--- src/rtl/mult_controller_pkg.sv ---
// -----------------------------------------------------------------------------
// mult_pkg
// Shared types and constants for the sum-and-shift multiplier controller.
//   state_t    : controller FSM state encoding (3 bits, codes 6/7 unused)
//   MULT_SIZE  : default operand width / iteration count
//   cnt_w()    : width of a counter able to hold 0..size inclusive
// -----------------------------------------------------------------------------
package mult_pkg;

  localparam int MULT_SIZE = 8;

  typedef enum logic [2:0] {
    IDLE  = 3'd0,
    LOAD  = 3'd1,
    TEST  = 3'd2,
    ADD   = 3'd3,
    SHIFT = 3'd4,
    DONE  = 3'd5
  } state_t;

  function automatic int cnt_w(input int size);
    return $clog2(size + 1);
  endfunction

endpackage

--- src/rtl/mult_controller_if.sv ---
// -----------------------------------------------------------------------------
// mult_controller_if
// Bundles the request/handshake inputs and the datapath strobes of the
// multiplier controller.
//   start, q0                    : requester / datapath -> controller
//   load_en, clear (active-low),
//   add_en, shift_en             : controller -> datapath registers
//   busy, done, count            : controller status
// Modports: master = requester/datapath side, slave = controller side.
// -----------------------------------------------------------------------------
interface mult_controller_if #(
  parameter int size = mult_pkg::MULT_SIZE
);

  localparam int CW = mult_pkg::cnt_w(size);

  logic          start;
  logic          q0;
  logic          load_en;
  logic          clear;
  logic          add_en;
  logic          shift_en;
  logic          busy;
  logic          done;
  logic [CW-1:0] count;

  modport master (
    output start, q0,
    input  load_en, clear, add_en, shift_en, busy, done, count
  );

  modport slave (
    input  start, q0,
    output load_en, clear, add_en, shift_en, busy, done, count
  );

endinterface

--- src/rtl/mult_controller_bit_counter.sv ---
// -----------------------------------------------------------------------------
// bit_counter
// Counts multiplier bits already processed.
//   clk      : system clock
//   reset    : asynchronous active-low reset (count -> 0)
//   clr_i    : synchronous clear (takes priority over inc_i)
//   inc_i    : increment by one, saturating at size
//   count_o  : current count
//   term_o   : count == size-1, i.e. the bit under test is the last one
// -----------------------------------------------------------------------------
module bit_counter
  import mult_pkg::*;
#(
  parameter int size  = MULT_SIZE,
  parameter int WIDTH = cnt_w(size)
) (
  input  logic             clk,
  input  logic             reset,
  input  logic             clr_i,
  input  logic             inc_i,
  output logic [WIDTH-1:0] count_o,
  output logic             term_o
);

  localparam logic [WIDTH-1:0] LAST = WIDTH'(size - 1);
  localparam logic [WIDTH-1:0] MAX  = WIDTH'(size);

  logic [WIDTH-1:0] count_q;
  logic [WIDTH-1:0] count_d;

  always_comb begin
    count_d = count_q;
    if (clr_i) begin
      count_d = '0;
    end else if (inc_i && (count_q != MAX)) begin
      // Saturate so the count can only wrap by being reloaded.
      count_d = count_q + 1'b1;
    end
  end

  always_ff @(posedge clk or negedge reset) begin
    if (!reset) begin
      count_q <= '0;
    end else begin
      count_q <= count_d;
    end
  end

  assign count_o = count_q;
  assign term_o  = (count_q == LAST);

endmodule

--- src/rtl/mult_controller.sv ---
// -----------------------------------------------------------------------------
// mult_controller
// Sequencing FSM for the sum-and-shift multiplier. Runs one multiply per
// start request, walking the multiplier LSB-first: LOAD, then for every bit
// TEST -> (ADD if q0) -> SHIFT, then DONE until start is released.
//   clk    : system clock, rising edge
//   reset  : asynchronous active-low reset
//   bus    : mult_controller_if.slave
//            in : start (level request), q0 (multiplier LSB)
//            out: load_en, clear (active-low), add_en, shift_en,
//                 busy, done, count
// All strobes are a Moore decode of the state register, so they never
// glitch on q0.
// -----------------------------------------------------------------------------
module mult_controller
  import mult_pkg::*;
#(
  parameter int size = MULT_SIZE
) (
  input  logic                  clk,
  input  logic                  reset,
  mult_controller_if.slave      bus
);

  localparam int CW = cnt_w(size);

  state_t        state_q;
  state_t        state_d;

  logic          cnt_clr;
  logic          cnt_inc;
  logic          cnt_term;
  logic [CW-1:0] cnt_val;

  logic          load_en;
  logic          clear;
  logic          add_en;
  logic          shift_en;
  logic          busy;
  logic          done;

  // ---------------------------------------------------------------------------
  // Bit counter: reloaded to 0 when leaving LOAD, advanced on every SHIFT.
  // ---------------------------------------------------------------------------
  assign cnt_clr = (state_q == LOAD);
  assign cnt_inc = (state_q == SHIFT);

  bit_counter #(
    .size  (size),
    .WIDTH (CW)
  ) u_bit_counter (
    .clk     (clk),
    .reset   (reset),
    .clr_i   (cnt_clr),
    .inc_i   (cnt_inc),
    .count_o (cnt_val),
    .term_o  (cnt_term)
  );

  // ---------------------------------------------------------------------------
  // State register
  // ---------------------------------------------------------------------------
  always_ff @(posedge clk or negedge reset) begin
    if (!reset) begin
      state_q <= IDLE;
    end else begin
      state_q <= state_d;
    end
  end

  // ---------------------------------------------------------------------------
  // Next-state logic. start matters only in IDLE and DONE; unused encodings
  // fall through to IDLE.
  // ---------------------------------------------------------------------------
  always_comb begin
    state_d = IDLE;
    case (state_q)
      IDLE:    state_d = bus.start ? LOAD : IDLE;
      LOAD:    state_d = TEST;
      TEST:    state_d = bus.q0 ? ADD : SHIFT;
      ADD:     state_d = SHIFT;
      SHIFT:   state_d = cnt_term ? DONE : TEST;
      // Holding start keeps us here, so a held request never retriggers.
      DONE:    state_d = bus.start ? DONE : IDLE;
      default: state_d = IDLE;
    endcase
  end

  // ---------------------------------------------------------------------------
  // Output decode (state register only)
  // ---------------------------------------------------------------------------
  always_comb begin
    load_en  = 1'b0;
    clear    = 1'b1;
    add_en   = 1'b0;
    shift_en = 1'b0;
    busy     = 1'b0;
    done     = 1'b0;
    case (state_q)
      LOAD: begin
        load_en = 1'b1;
        clear   = 1'b0;
        busy    = 1'b1;
      end
      TEST: begin
        busy = 1'b1;
      end
      ADD: begin
        add_en = 1'b1;
        busy   = 1'b1;
      end
      SHIFT: begin
        shift_en = 1'b1;
        busy     = 1'b1;
      end
      DONE: begin
        done = 1'b1;
      end
      default: begin
      end
    endcase
  end

  assign bus.load_en  = load_en;
  assign bus.clear    = clear;
  assign bus.add_en   = add_en;
  assign bus.shift_en = shift_en;
  assign bus.busy     = busy;
  assign bus.done     = done;
  assign bus.count    = cnt_val;

  // ---------------------------------------------------------------------------
  // Embedded checks
  // ---------------------------------------------------------------------------
  a_strobe_onehot0 : assert property (
    @(posedge clk) disable iff (!reset)
      $onehot0({load_en, add_en, shift_en})
  );

  a_last_shift_done : assert property (
    @(posedge clk) disable iff (!reset)
      (state_q == SHIFT && cnt_term) |=> done
  );

  a_done_not_busy : assert property (
    @(posedge clk) disable iff (!reset)
      done |-> !busy
  );

endmodule

--- src/flat_wrapper.sv ---
// flat-port wrapper written by rule: the top's interface ports become plain ports
module mult_controller_flat import mult_pkg::*;
#(
  parameter int size = MULT_SIZE
)
  (clk, reset, bus_start, bus_q0, bus_load_en, bus_clear, bus_add_en, bus_shift_en, bus_busy, bus_done, bus_count);
  mult_controller_if #(.size(size)) bus_i ();
  input  logic clk;
  input  logic reset;
  input wire logic [$bits(bus_i.start)-1:0] bus_start;
  input wire logic [$bits(bus_i.q0)-1:0] bus_q0;
  output wire logic [$bits(bus_i.load_en)-1:0] bus_load_en;
  output wire logic [$bits(bus_i.clear)-1:0] bus_clear;
  output wire logic [$bits(bus_i.add_en)-1:0] bus_add_en;
  output wire logic [$bits(bus_i.shift_en)-1:0] bus_shift_en;
  output wire logic [$bits(bus_i.busy)-1:0] bus_busy;
  output wire logic [$bits(bus_i.done)-1:0] bus_done;
  output wire logic [$bits(bus_i.count)-1:0] bus_count;
  assign bus_i.start = bus_start;
  assign bus_i.q0 = bus_q0;
  assign bus_load_en = bus_i.load_en;
  assign bus_clear = bus_i.clear;
  assign bus_add_en = bus_i.add_en;
  assign bus_shift_en = bus_i.shift_en;
  assign bus_busy = bus_i.busy;
  assign bus_done = bus_i.done;
  assign bus_count = bus_i.count;
  mult_controller #(.size(size)) u_core (.clk(clk), .reset(reset), .bus(bus_i));
endmodule
--- config.mk ---
export PLATFORM = ihp-sg13g2
export DESIGN_NAME = mult_controller_flat
export DESIGN_NICKNAME = d
export VERILOG_FILES = /design/src/rtl/mult_controller_pkg.sv /design/src/rtl/mult_controller_if.sv /design/src/rtl/mult_controller_bit_counter.sv /design/src/rtl/mult_controller.sv /design/src/flat_wrapper.sv
export SDC_FILE = /design/constraint.sdc
export NUM_CORES = 1
export LEC_CHECK = 0
export BUFFER_PORTS_ARGS = -buffer_cell sg13g2_buf_4
export CORE_AREA = 20 20 83 86
export CTS_CLUSTER_DIAMETER = 80
export DETAILED_ROUTE_END_ITERATION = 10
export DIE_AREA = 0 0 103 106
export PLACE_DENSITY = 0.44
export SETUP_SLACK_MARGIN = 0.05
export SLEW_MARGIN = 20
export SYNTH_ARGS = -nofsm -noshare
export SYNTH_HDL_FRONTEND = slang
export SYNTH_SLANG_ARGS = --single-unit
export TNS_END_PERCENT = 50
--- constraint.sdc ---
create_clock -name clk -period 0.8 [get_ports clk]
set_input_delay 0.16 -clock clk [delete_from_list [all_inputs] [get_ports clk]]
set_output_delay 0.16 -clock clk [all_outputs]
set_load 0.05 [all_outputs]
--- ihp-sg13g2_excerpts/config.mk ---
# From ihp-sg13g2/config.mk (excerpt)
# A value set with ?= is a default, which the design's own settings replace.
export DONT_USE_CELLS += \
sg13g2_lgcp_1 \
sg13g2_sighold \
sg13g2_slgcp_1 \
sg13g2_dfrbp_2
export IO_PLACER_V ?= Metal2
export IO_PLACER_H ?= Metal3
export MIN_ROUTING_LAYER    ?= Metal2
export MAX_ROUTING_LAYER    ?= Metal5
--- ihp-sg13g2_excerpts/tech.lef ---
# From ihp-sg13g2/lef/sg13g2_tech.lef (excerpt)
LAYER Metal2
  TYPE ROUTING ;
  DIRECTION VERTICAL ;
  PITCH 0.48 ;
  WIDTH 0.20 ;
END Metal2
LAYER Metal3
  TYPE ROUTING ;
  DIRECTION HORIZONTAL ;
  PITCH 0.42 ;
  WIDTH 0.20 ;
END Metal3
LAYER Metal4
  TYPE ROUTING ;
  DIRECTION VERTICAL ;
  PITCH 0.48 ;
  WIDTH 0.20 ;
END Metal4
LAYER Metal5
  TYPE ROUTING ;
  DIRECTION HORIZONTAL ;
  PITCH 0.42 ;
  WIDTH 0.20 ;
END Metal5
# From ihp-sg13g2/lef/sg13g2_stdcell.lef (excerpt)
SITE CoreSite
  CLASS CORE ;
  SIZE 0.48 BY 3.78 ;
END CoreSite
--- ihp-sg13g2_excerpts/setRC.tcl ---
# From ihp-sg13g2/setRC.tcl (excerpt)
# kohm/um and pF/um, for estimates until the routed wires are extracted.
set_layer_rc -layer Metal2 -resistance 2.53519E-03 -capacitance 1.69121E-04
set_layer_rc -layer Metal3 -resistance 1.54329E-03 -capacitance 1.82832E-04
set_layer_rc -layer Metal4 -resistance 6.31424E-04 -capacitance 1.66454E-04
set_layer_rc -layer Metal5 -resistance 6.84051E-04 -capacitance 8.57431E-05
set_wire_rc -signal -resistance 2.07259E-03 -capacitance 1.73072E-04
set_wire_rc -clock -resistance 2.48603E-03 -capacitance 1.44812E-04
--- ihp-sg13g2_excerpts/cells.lib ---
/* Parts of the Liberty data used for synthesis and timing (excerpt, values as in the source). It
   holds, for a selection of cell families, the type with the most instances after synthesis of the
   first run. It also covers part of the worst setup path after synthesis of the first run. Some of
   that path's arcs have their delay table, in full. Everything else is left out. */
/* ihp-sg13g2/lib/sg13g2_stdcell_typ_1p20V_25C.lib */
library (sg13g2_stdcell_typ_1p20V_25C) {
  delay_model : table_lookup;
  capacitive_load_unit (1,pf);
  leakage_power_unit : "1pW";
  time_unit : "1ns";
  voltage_unit : "1V";
  input_threshold_pct_fall : 50;
  input_threshold_pct_rise : 50;
  nom_temperature : 25;
  nom_voltage : 1.2;
  output_threshold_pct_fall : 50;
  output_threshold_pct_rise : 50;
  slew_lower_threshold_pct_fall : 20;
  slew_lower_threshold_pct_rise : 20;
  slew_upper_threshold_pct_fall : 80;
  slew_upper_threshold_pct_rise : 80;
  operating_conditions (sg13g2_stdcell_typ_1p20V_25C) {
    process : 1;
    temperature : 25;
    voltage : 1.2;
  }
  lu_table_template (TIMING_DELAY_7x7ds1) {
    variable_1 : input_net_transition;
    variable_2 : total_output_net_capacitance;
  }
  cell (sg13g2_dfrbpq_1) {
    area : 48.9888;
    cell_leakage_power : 510.516;
    pin (Q) {
      direction : "output";
      function : "IQ";
    }
    pin (CLK) {
      direction : "input";
      capacitance : 0.00276968;
    }
    pin (D) {
      direction : "input";
      capacitance : 0.00141962;
    }
    pin (RESET_B) {
      direction : "input";
      capacitance : 0.00508666;
    }
    ff (IQ,IQN) {
      clear : "RESET_B'";
      clocked_on : "CLK";
      next_state : "D";
    }
  }
  cell (sg13g2_inv_1) {
    area : 5.4432;
    cell_leakage_power : 63.0032;
    pin (Y) {
      direction : "output";
      function : "!(A)";
    }
    pin (A) {
      direction : "input";
      capacitance : 0.00286745;
    }
  }
  cell (sg13g2_nand2b_1) {
    area : 9.072;
    pin (Y) {
      direction : "output";
      function : "!(!A_N*B)";
      timing () {
        related_pin : "A_N";
        timing_sense : positive_unate;
        timing_type : combinational;
        cell_fall (TIMING_DELAY_7x7ds1) {
          index_1 ("0.0186, 0.0966, 0.174, 0.3294, 0.6408, 1.263, 2.5074");
          index_2 ("0.001, 0.0234, 0.039, 0.0648, 0.108, 0.18, 0.3");
          values ( \
            "0.0626503, 0.158686, 0.222765, 0.32854, 0.505194, 0.799829, 1.29049", \
            "0.0948581, 0.191487, 0.25572, 0.361616, 0.538731, 0.83314, 1.32399", \
            "0.11484, 0.211766, 0.276001, 0.381948, 0.558875, 0.853438, 1.34449", \
            "0.142651, 0.240671, 0.305152, 0.411212, 0.588038, 0.882696, 1.37386", \
            "0.179495, 0.280579, 0.34457, 0.450354, 0.627321, 0.922105, 1.41301", \
            "0.224471, 0.333789, 0.397423, 0.502937, 0.67897, 0.973889, 1.46451", \
            "0.27708, 0.403655, 0.467955, 0.573956, 0.750569, 1.04411, 1.53455" \
          );
        }
      }
    }
    pin (A_N) {
      direction : "input";
      capacitance : 0.00224218;
    }
    pin (B) {
      direction : "input";
      capacitance : 0.00302537;
    }
  }
  cell (sg13g2_nor2_1) {
    area : 7.2576;
    cell_leakage_power : 82.9235;
    pin (Y) {
      direction : "output";
      function : "!(A+B)";
      timing () {
        related_pin : "B";
        timing_sense : negative_unate;
        timing_type : combinational;
        cell_rise (TIMING_DELAY_7x7ds1) {
          index_1 ("0.0186, 0.0966, 0.174, 0.3294, 0.6408, 1.263, 2.5074");
          index_2 ("0.001, 0.0234, 0.039, 0.0648, 0.108, 0.18, 0.3");
          values ( \
            "0.0354437, 0.167884, 0.257977, 0.406183, 0.654438, 1.06774, 1.75696", \
            "0.0583183, 0.203188, 0.293381, 0.442158, 0.690831, 1.10461, 1.79402", \
            "0.0706742, 0.236449, 0.327929, 0.476635, 0.725244, 1.14, 1.82824", \
            "0.0875366, 0.294866, 0.395804, 0.54924, 0.798443, 1.21217, 1.90141", \
            "0.110238, 0.382659, 0.507416, 0.682432, 0.944948, 1.36212, 2.05097", \
            "0.139966, 0.503209, 0.664244, 0.885028, 1.19355, 1.64636, 2.34522", \
            "0.178398, 0.659607, 0.878351, 1.16965, 1.5666, 2.11326, 2.89652" \
          );
        }
      }
    }
    pin (A) {
      direction : "input";
      capacitance : 0.00304068;
    }
    pin (B) {
      direction : "input";
      capacitance : 0.00291906;
    }
  }
}
Cells and area after synthesis of the first run, for the excerpt's cell types
{ "synth_cell_usage": {"columns": ["cell", "n", "area_um2"], "rows": [
  ["dfrbpq_1", 7, 342.9],
  ["inv_1", 7, 38.1],
  ["nor2_1", 6, 43.5],
  ["nand2b_1", 3, 27.2],
  ["other types (18)", 34, 408.2],
  ["total", 57, 860.0]
]} }

Worst setup path after synthesis of the first run, arc by arc
OpenSTA, ideal clock, no wires.
{ "synth_launch": {"kind": "register to output", "launch_clock_arrival_ns": 0.0000} }
{ "synth_path_arcs": {"columns": ["cell", "arc", "edges", "in_slew_ns", "output_load_pF", "arc_delay_ns"], "rows": [
  ["dfrbpq_1", "CLK -> Q", "rise -> fall", 0.0000, 0.0264, 0.2069],
  ["nand2b_1", "A_N -> Y", "fall -> fall", 0.0878, 0.0059, 0.1123],
  ["nor2_1", "B -> Y", "fall -> rise", 0.0519, 0.0588, 0.3871],
  ["inv_1", "A -> Y", "rise -> fall", 0.4918, 0.0500, 0.3482]
]} }
{ "synth_capture": {"arrival_ns": 1.0545, "required_time_ns": 0.6400, "slack_ns": -0.4145} }

==> results.yml, run 1 <==
global_route:
  grt_usage: 0.0271
  grt_pass1_vias: 518
  grt_antenna_before_repair: 0
  overflow: 0
  grt_first_pass_wirelength_mm: 3.17
  grt_start_max_net_pins: 8
clock_tree:
  clk_pin_slew_ns: 0.05
  clk_latency_ns: 0.15
  cts_buffers: 3
  ctsHtreeMaxLevel: 1
  clockBufferDepth: 2
  clk_root_buffer_cell: "buf_2"
  cts_tree: "done"
  cts.sinks: 7
  hold_buffers: 0
critical_path:
  reg2reg_to: "u_core.u_bit_counter.count_o[3]"
  crit_end: "bus_clear"
  cp.arrival_ns: 0.75
  reg2reg_from: "u_core.state_q[1]"
  cp.required_ns: 0.64
  path_max_fanout: 6
  r2r_cells: 4
  crit_path_start_kind: "register"
  crit_type: "register to output pin"
  worst_setup_path_end_kind: "output pin"
  ff2ff_setup_slack_ns: -0.01
  crit_path_start: "u_core.state_q[1]"
detailed_routing:
  first_pass_iters: 2
  wire_per_inst_um: 21.3
  vias: 467
  final_antenna_net_count: 0
  avgViaCountPerCell: 5.02
  drcViolationCount: 0
  drt_iter0_markers: 16
  wl_mm: 1.98
timing:
  setup_violations: 8
  max_freq_ghz: 1.10
  worst_pin_slew_ns: 0.175
  final-hold-violation-count: 0
  slew_headroom: 0.930
  skew_ns: 0.00592
  drv_fanout: 0
  slew_violations: 0
  fin_setup_tns_ns: -0.513
  layout_setup_ws_ns: -0.112
  timing.hold.ws_ns: 0.217
  rsz0062_at_grt: "true"
  fin_crit_sh: 1.14
  period_minus_slack_ns: 0.912
place:
  dp.cells: 77
  dp_hpwl_mm: 1.43
  gp_congestion: 0.477
  io_buffers: 13
flow_run:
  drv_cap: 0
synthesis:
  netlist_instances: 57
  syn_area_um2: 860
  synth_area_per_cell_um2: 15.1
  seq_area_frac_synth: 0.399
  synth_fp_nets: 61
  yosys_most_used_dff: "dfrbpq_1"
  synth_cell_types: 22
  ys_warn_count: 1
  ys_ff_latch: 7
floorplan:
  fp.dieW_um: 103
  num_rows: 16
  tap_cells: 0
  io_pins: 14
  start_util: 0.228
  fp.dieH_um: 106
  dieArea_um2: 10900
  core_um2: 3770
status:
  status: "finished with violations"
  violations: "negative setup slack"
power:
  leakage_nw: 160
  p_per_area_nw_per_um2: 1830
  totalPowerFinal_w: 0.00248
  peakVddDrop_uv: 8580
finish:
  postLayoutCoreUtil: 0.358
  num-nets-final: 98
  fin_cells: 93
  drive_gt1_frac: 0.441
  antenna_cells: 0
  n_fill_cell: 255
  area_growth_pct: 57.2
hold_path:
  worst_hold_path_type: "input port to async pin"
==> logic make-up (layout without fill, tap and decap cells) <==
family	Yosys count	in the layout	share of synthesized area
buf+inv	9	45	0.114
flops	7	7	0.399
mux	2	2	0.0422
compound gates	8	8	0.0907
xor+xnor	2	2	0.0338
simple gates	29	29	0.321
==> report_power, final <==
group / switching [W] / total, W / internal [W]
registers: 0.0000946 / 0.000762 / 0.000668
logic: 0.000761 / 0.00155 / 0.000791
clock network: 0.0000870 / 0.000165 / 0.0000779
==> layout make-up <==
| cell class | count | area [µm²] | share of cell area |
|---|---|---|---|
| inverters | 7 | 45.4 | 0.0336 |
| multi-input cells | 41 | 472 | 0.349 |
| clock buffers | 3 | 27.2 | 0.0201 |
| repair buffers | 34 | 452 | 0.334 |
| flip-flops and latches | 7 | 350 | 0.259 |
| clock inverters | 1 | 5.44 | 0.00403 |
==> placed cells by master, fill, tap and decap left out, drive strengths merged <==
cell / synthesis / layout
buf: 2 / 37
inv: 7 / 8
dfrbpq: 7 / 7
nor2: 6 / 6
nor2b: 6 / 6
a21oi: 5 / 5
nand3: 4 / 4
nand2b: 4 / 4
nand3b: 2 / 2
xnor2: 2 / 2
mux2: 2 / 2
nand2: 2 / 2
nor4: 2 / 2
or2: 1 / 1
a21o: 1 / 1
a22oi: 1 / 1
or4: 1 / 1
nand4: 1 / 1
o21ai: 1 / 1
==> cells in the mapped netlist (2+ instances only) <==
cell type | number | area share
xnor2_1 | 2 | 0.034
inv_1 | 7 | 0.044
nand3b_1 | 2 | 0.030
nand2_1 | 2 | 0.017
nor2_1 | 6 | 0.051
nor2b_1 | 5 | 0.053
a21oi_1 | 5 | 0.053
nand2b_1 | 3 | 0.032
mux2_1 | 2 | 0.042
nand3_1 | 4 | 0.042
nor4_1 | 2 | 0.025
dfrbpq_1 | 7 | 0.40
==> metal layers <==
| metal | vias up | routed length [µm] | part of all wire | track usage |
|---|---|---|---|---|
| Metal5 | - | 0 | 0 | 0 |
| Metal2 | 202 | 1130 | 0.57 | 0.0680 |
| Metal4 | 0 | 0 | 0 | 0 |
| Metal1 | 265 | - | - | - |
| Metal3 | 0 | 851 | 0.43 | 0.0438 |
==> state kept, by name, indices dropped and copies added, names as in the netlist <==
| signal | flops |
|---|---|
| u_core.state_q | 3 |
| u_core.u_bit_counter.count_o | 4 |
==> worst max-delay path: stages, from the launching register on <==
cell and delay [ns]:
dfrbpq_2 0.21, nand2b_2 0.13, nor2_2 0.13, inv_4 0.05, buf_16 0.08
==> per-stage QoR <==
step | cell area (µm²) | setup WS [ns]
after floorplan | 882 | -0.0524
after global placement | 1080 | 0.000238
after detailed placement | 1080 | 0.0135
after CTS | 1320 | -0.105
after global routing | 1350 | -0.166
final | 1350 | -0.112
==> worst min-delay path by stage <==
| stage | start | to | depth (start not counted) |
|---|---|---|---|
| 3_5_place_dp | u_core.u_bit_counter.count_o[0] | u_core.u_bit_counter.count_o[0] | 2 |
| 2_1_floorplan | reset | u_core.state_q[0] | 0 |
| 4_1_cts | reset | u_core.u_bit_counter.count_o[1] | 1 |
| 3_3_place_gp | u_core.u_bit_counter.count_o[0] | u_core.u_bit_counter.count_o[0] | 2 |
| 5_1_grt | reset | u_core.u_bit_counter.count_o[0] | 1 |
| 6_report | reset | u_core.u_bit_counter.count_o[0] | 1 |
==> repair_timing <==
| action | CTS | global route |
|---|---|---|
| setup buffers | 14 | 3 |
| endpoints found under the setup margin | 12 | 15 |
| pin swaps | 9 | 5 |
| resized for setup | 19 | 5 |
No activity file was read; power rests on OpenSTA's default activity.
==> run 2: changes to the inputs <==
--- a/config.mk
+++ b/config.mk
@@ -6,11 +6,13 @@
 export NUM_CORES = 1
 export LEC_CHECK = 0
 export BUFFER_PORTS_ARGS = -buffer_cell sg13g2_buf_4
+export CELL_PAD_IN_SITES_DETAIL_PLACEMENT = 0
+export CELL_PAD_IN_SITES_GLOBAL_PLACEMENT = 1
 export CORE_AREA = 20 20 83 86
 export CTS_CLUSTER_DIAMETER = 80
 export DETAILED_ROUTE_END_ITERATION = 10
 export DIE_AREA = 0 0 103 106
-export PLACE_DENSITY = 0.44
+export PLACE_DENSITY = 0.53
 export SETUP_SLACK_MARGIN = 0.05
 export SLEW_MARGIN = 20
 export SYNTH_ARGS = -nofsm -noshare
==> run 2 against run 1 <==
  * The run still ends with negative setup slack unresolved
  * Non-clock buffer count is 1 lower
  * Utilization down 0.82 points
  * Cell count is 1.1% lower
  * Final area is 2.3% lower
==> results.yml, run 2 (same netlist as run 1, synthesis figures left out) <==
status:
  status: "finished with violations"
  violations: "negative setup slack"
detailed_routing:
  vias: 469
  wire_per_inst_um: 21.5
  first_pass_iters: 4
  wl_metal4_um: 41
  drcViolationCount: 0
  wl_metal2_mm: 1.25
  route.metal3.wl_um: 684
  drt_iter0_markers: 25
  wl_mm: 1.98
  avgViaCountPerCell: 5.10
  final_antenna_net_count: 0
flow_run:
  drv_cap: 0
clock_tree:
  clk_root_buffer_cell: "buf_2"
  clk_pin_slew_ns: 0.05
  ctsHtreeMaxLevel: 1
  cts_buffers: 3
  cts.sinks: 7
  clockBufferDepth: 2
  clk_latency_ns: 0.15
  cts_tree: "done"
  hold_buffers: 0
place:
  dp_hpwl_mm: 1.44
  io_buffers: 13
  gp_congestion: 0.468
  place_ws_ns: -0.00904
floorplan:
  num_rows: 16
  core_um2: 3770
  fp.dieH_um: 106
  io_pins: 14
  dieArea_um2: 10900
  tap_cells: 0
  start_util: 0.228
  fp.dieW_um: 103
timing:
  slew_headroom: 0.929
  drv_fanout: 0
  final-hold-violation-count: 0
  worst_pin_slew_ns: 0.177
  fin_crit_sh: 1.15
  rsz0062_at_grt: "true"
  max_freq_ghz: 1.09
  layout_setup_ws_ns: -0.117
  slew_violations: 0
  skew_ns: 0.00702
  setup_violations: 12
  period_minus_slack_ns: 0.917
global_route:
  grt_start_max_net_pins: 8
  grt_pass1_vias: 477
  grt_first_pass_wirelength_mm: 3.01
  grt_usage: 0.0261
  overflow: 0
  grt_antenna_before_repair: 0
critical_path:
  cp.arrival_ns: 0.76
  path_max_fanout: 7
  crit_path_start_kind: "register"
  cp.required_ns: 0.64
  worst_setup_path_end_kind: "output pin"
  crit_type: "register to output pin"
power:
  totalPowerFinal_w: 0.00244
  peakVddDrop_uv: 6820
  leakage_nw: 162
  p_per_area_nw_per_um2: 1850
finish:
  num-nets-final: 97
  largest_reg_flops: 4
  n_fill_cell: 260
  final_common_cell: "buf_1"
  final_cell_mix: "buf_1, buf_8, buf_2"
  antenna_cells: 0
  ff_latch_area_um2: 350
  area_growth_pct: 53.6
  multi_input_area_um2: 455
  drive_gt1_frac: 0.413
hold_path:
  worst_hold_path_type: "input port to async pin"
[run 2: final timing paths]
| check | from | slack, ns | cells after the start | to |
|---|---|---|---|---|
| max | u_core.state_q[1] | -0.12 | 4 | bus_clear |
| min | reset | 0.22 | 1 | u_core.u_bit_counter.count_o[0] |
| max reg2reg | u_core.state_q[1] | -0.04 | 5 | u_core.u_bit_counter.count_o[1] |
| min reg2reg | u_core.u_bit_counter.count_o[0] | 0.36 | 2 | u_core.u_bit_counter.count_o[0] |
| max in group asynchronous | reset | 0.55 | 1 | u_core.u_bit_counter.count_o[3] |
| min in group clk | bus_q0 | 0.27 | 4 | u_core.state_q[1] |
[run 2: worst max-delay path, cell delays in order (launching register included)]
cell and delay [ns]:
dfrbpq_2 0.22, nand2b_1 0.11, nor2_2 0.14, inv_4 0.05, buf_8 0.09
[run 2: layer usage]
metal	global-route usage	up-vias	share of wire
Metal5	0	-	0
Metal4	0.000920	0	0.021
Metal3	0.0382	10	0.35
Metal2	0.0703	195	0.63
Metal1	-	264	-
[run 2: repair_timing]
| action | CTS | global route |
|---|---|---|
| pin swaps | 7 | 4 |
| resized for setup | 14 | 5 |
| setup endpoints to repair | 12 | 14 |
| gates cloned | 0 | 0 |
| setup buffers | 9 | 2 |
[run 2: layout make-up]
cell class	count	share of cell area
clock buffers	3	0.0206
clock inverters	1	0.00412
flip-flops and latches	7	0.265
multi-input cells	41	0.345
inverters	7	0.0343
repair buffers	33	0.331
[run 2: per-stage QoR]
step | cell area [µm²] | hold WS, ns | util | instances | TNS, ns
2_1_floorplan | 882 | 0.257 | - | 57 | -0.229
3_3_place_gp | 1080 | 0.340 | 0.286 | 77 | -0.00911
3_5_place_dp | 1080 | 0.336 | 0.286 | 77 | -0.0146
4_1_cts | 1280 | 0.219 | 0.338 | 90 | -0.569
5_1_grt | 1320 | 0.215 | 0.350 | 92 | -1.23
6_report | 1320 | 0.219 | 0.350 | 92 | -0.623
[run 2: power breakdown]
| part | switching (W) | internal (W) |
|---|---|---|
| Clock | 0.0000811 | 0.0000778 |
| Combinational | 0.000762 | 0.000762 |
| Sequential | 0.0000891 | 0.000668 |
==> run 3: changes to the inputs <==
--- a/config.mk
+++ b/config.mk
@@ -13,6 +13,7 @@
 export DETAILED_ROUTE_END_ITERATION = 10
 export DIE_AREA = 0 0 103 106
 export PLACE_DENSITY = 0.53
+export REMOVE_ABC_BUFFERS = 1
 export SETUP_SLACK_MARGIN = 0.05
 export SLEW_MARGIN = 20
 export SYNTH_ARGS = -nofsm -noshare
==> run 3 against run 2 <==
  * The run still ends with negative setup slack unresolved
  * Sequential power is essentially flat
  * Largest cell class is now buffers
  * First-iteration DRC count is 68% lower
  * Die area unchanged
  * Critical endpoint is now bus_load_en
  * Largest power group unchanged
==> results.yml, run 3 (same netlist as run 1, synthesis figures left out) <==
status:
  status: "finished with violations"
  violations: "negative setup slack"
floorplan:
  dieArea_um2: 10900
  fp.dieH_um: 106
  start_util: 0.228
  io_pins: 14
  fp.dieW_um: 103
  core_um2: 3770
  num_rows: 16
  tap_cells: 0
clock_tree:
  ctsHtreeMaxLevel: 1
  clk_root_buffer_cell: "buf_2"
  clk_pin_slew_ns: 0.06
  cts.sinks: 7
  cts_buffers: 3
  hold_buffers: 0
  clk_latency_ns: 0.16
  cts_tree: "done"
  clockBufferDepth: 2
power:
  p_per_area_nw_per_um2: 1800
  clkPwrFrac: 0.069
  leakage_nw: 158
  power.internal_w: 0.00151
  switching_share: 0.388
  p_sw_w: 0.000955
  pwr-share-comb: 0.623
  peakVddDrop_uv: 9540
  seqPwrFrac: 0.308
finish:
  largest_reg_flops: 4
  final_area_um2: 1370
  final_common_cell: "buf_1"
  postLayoutCoreUtil: 0.363
  final_cell_mix: "buf_1, buf_2, inv_1, buf_4, buf_8"
  area_growth_pct: 59.1
  antenna_cells: 0
  num-nets-final: 107
  drive_gt1_frac: 0.373
place:
  place_ws_ns: -0.0256
  io_buffers: 13
  gp_congestion: 0.475
  dpl_cell_area_um2: 1120
  dp_hpwl_mm: 1.56
timing:
  fin_setup_tns_ns: -0.593
  layout_setup_ws_ns: -0.111
  skew_ns: 0.00894
  drv_fanout: 0
  rsz0062_at_grt: "true"
  setup_violations: 11
  max_freq_ghz: 1.10
  slew_violations: 0
  slew_headroom: 0.933
  period_minus_slack_ns: 0.911
  worst_pin_slew_ns: 0.168
  final-hold-violation-count: 0
  fin_crit_sh: 1.14
critical_path:
  slowest_stage: "dfrbpq_2"
  cp.arrival_ns: 0.75
  crit_buf_inv: 1
  cp.required_ns: 0.64
  path_max_fanout: 5
  crit_path_start_kind: "register"
  worstPathCellList: "nand2b_1, nor2_2, buf_4"
  crit_family: "simple AND/OR/NAND/NOR gates"
  worst_setup_path_end_kind: "output pin"
  cpPeakStageDelay_ns: 0.21
  crit_type: "register to output pin"
flow_run:
  drv_cap: 0
detailed_routing:
  wire_per_inst_um: 20.9
  final_antenna_net_count: 0
  drt_iter0_markers: 8
  avgViaCountPerCell: 4.96
  vias: 506
  wl_metal4_um: 7
  route.metal3.wl_um: 966
  wl_mm: 2.13
  drcViolationCount: 0
  wl_metal2_mm: 1.16
  first_pass_iters: 2
global_route:
  grt_pass1_vias: 593
  grt_first_pass_wirelength_mm: 3.54
  grt_antenna_before_repair: 0
  grt_usage: 0.0302
  overflow: 0
  grt_start_max_net_pins: 8
hold_path:
  worst_hold_path_type: "input port to async pin"
-- run 3: area by class of cell --
type,instances,area (µm²)
sequential,7,350
multi-input combinational,41,457
clock buffer,3,27.2
fill,258,2410
clock inverter,1,5.44
inverter,7,39.9
timing repair buffer,43,488
-- run 3: power by group through the flow --
stage	registers (W)	logic, W	clock network, W
after floorplan	0.000858	0.000551	0
after global placement	0.000757	0.00116	0
after detailed placement	0.000763	0.00115	0
after CTS	0.000750	0.00145	0.000176
after global routing	0.000774	0.00164	0.000191
final	0.000760	0.00153	0.000169
-- run 3: through the flow --
stage | hold WS (ns) | power (W) | instances
floorplan | 0.257 | 0.00141 | 55
detailed placement | 0.346 | 0.00191 | 85
finish | 0.216 | 0.00246 | 102
CTS | 0.215 | 0.00237 | 102
global placement | 0.357 | 0.00191 | 85
global route | 0.208 | 0.00261 | 102
-- run 3: path summary, 6_finish.rpt --
check | start | to | slack, ns | cells after the start
worst max-delay path | u_core.state_q[1] | bus_load_en | -0.11 | 3
worst min-delay path | reset | u_core.u_bit_counter.count_o[1] | 0.22 | 1
worst max register to register | u_core.state_q[1] | u_core.state_q[1] | -0.05 | 7
worst min register to register | u_core.u_bit_counter.count_o[0] | u_core.u_bit_counter.count_o[0] | 0.35 | 2
max in group asynchronous | reset | u_core.u_bit_counter.count_o[3] | 0.55 | 1
min in group clk | bus_q0 | u_core.state_q[1] | 0.28 | 4
-- run 3: what timing repair did --
action	in CTS	in global routing
setup buffers	13	1
setup endpoints to repair	15	15
pin swaps	7	3
resized for setup	17	8
-- run 3: layer usage --
metal / global-route usage / vias up / share of wire
Metal3: 0.0484 / 4 / 0.45
Metal4: 0 / 0 / 0.0033
Metal5: 0 / - / 0
Metal2: 0.0763 / 218 / 0.54
Metal1: - / 284 / -
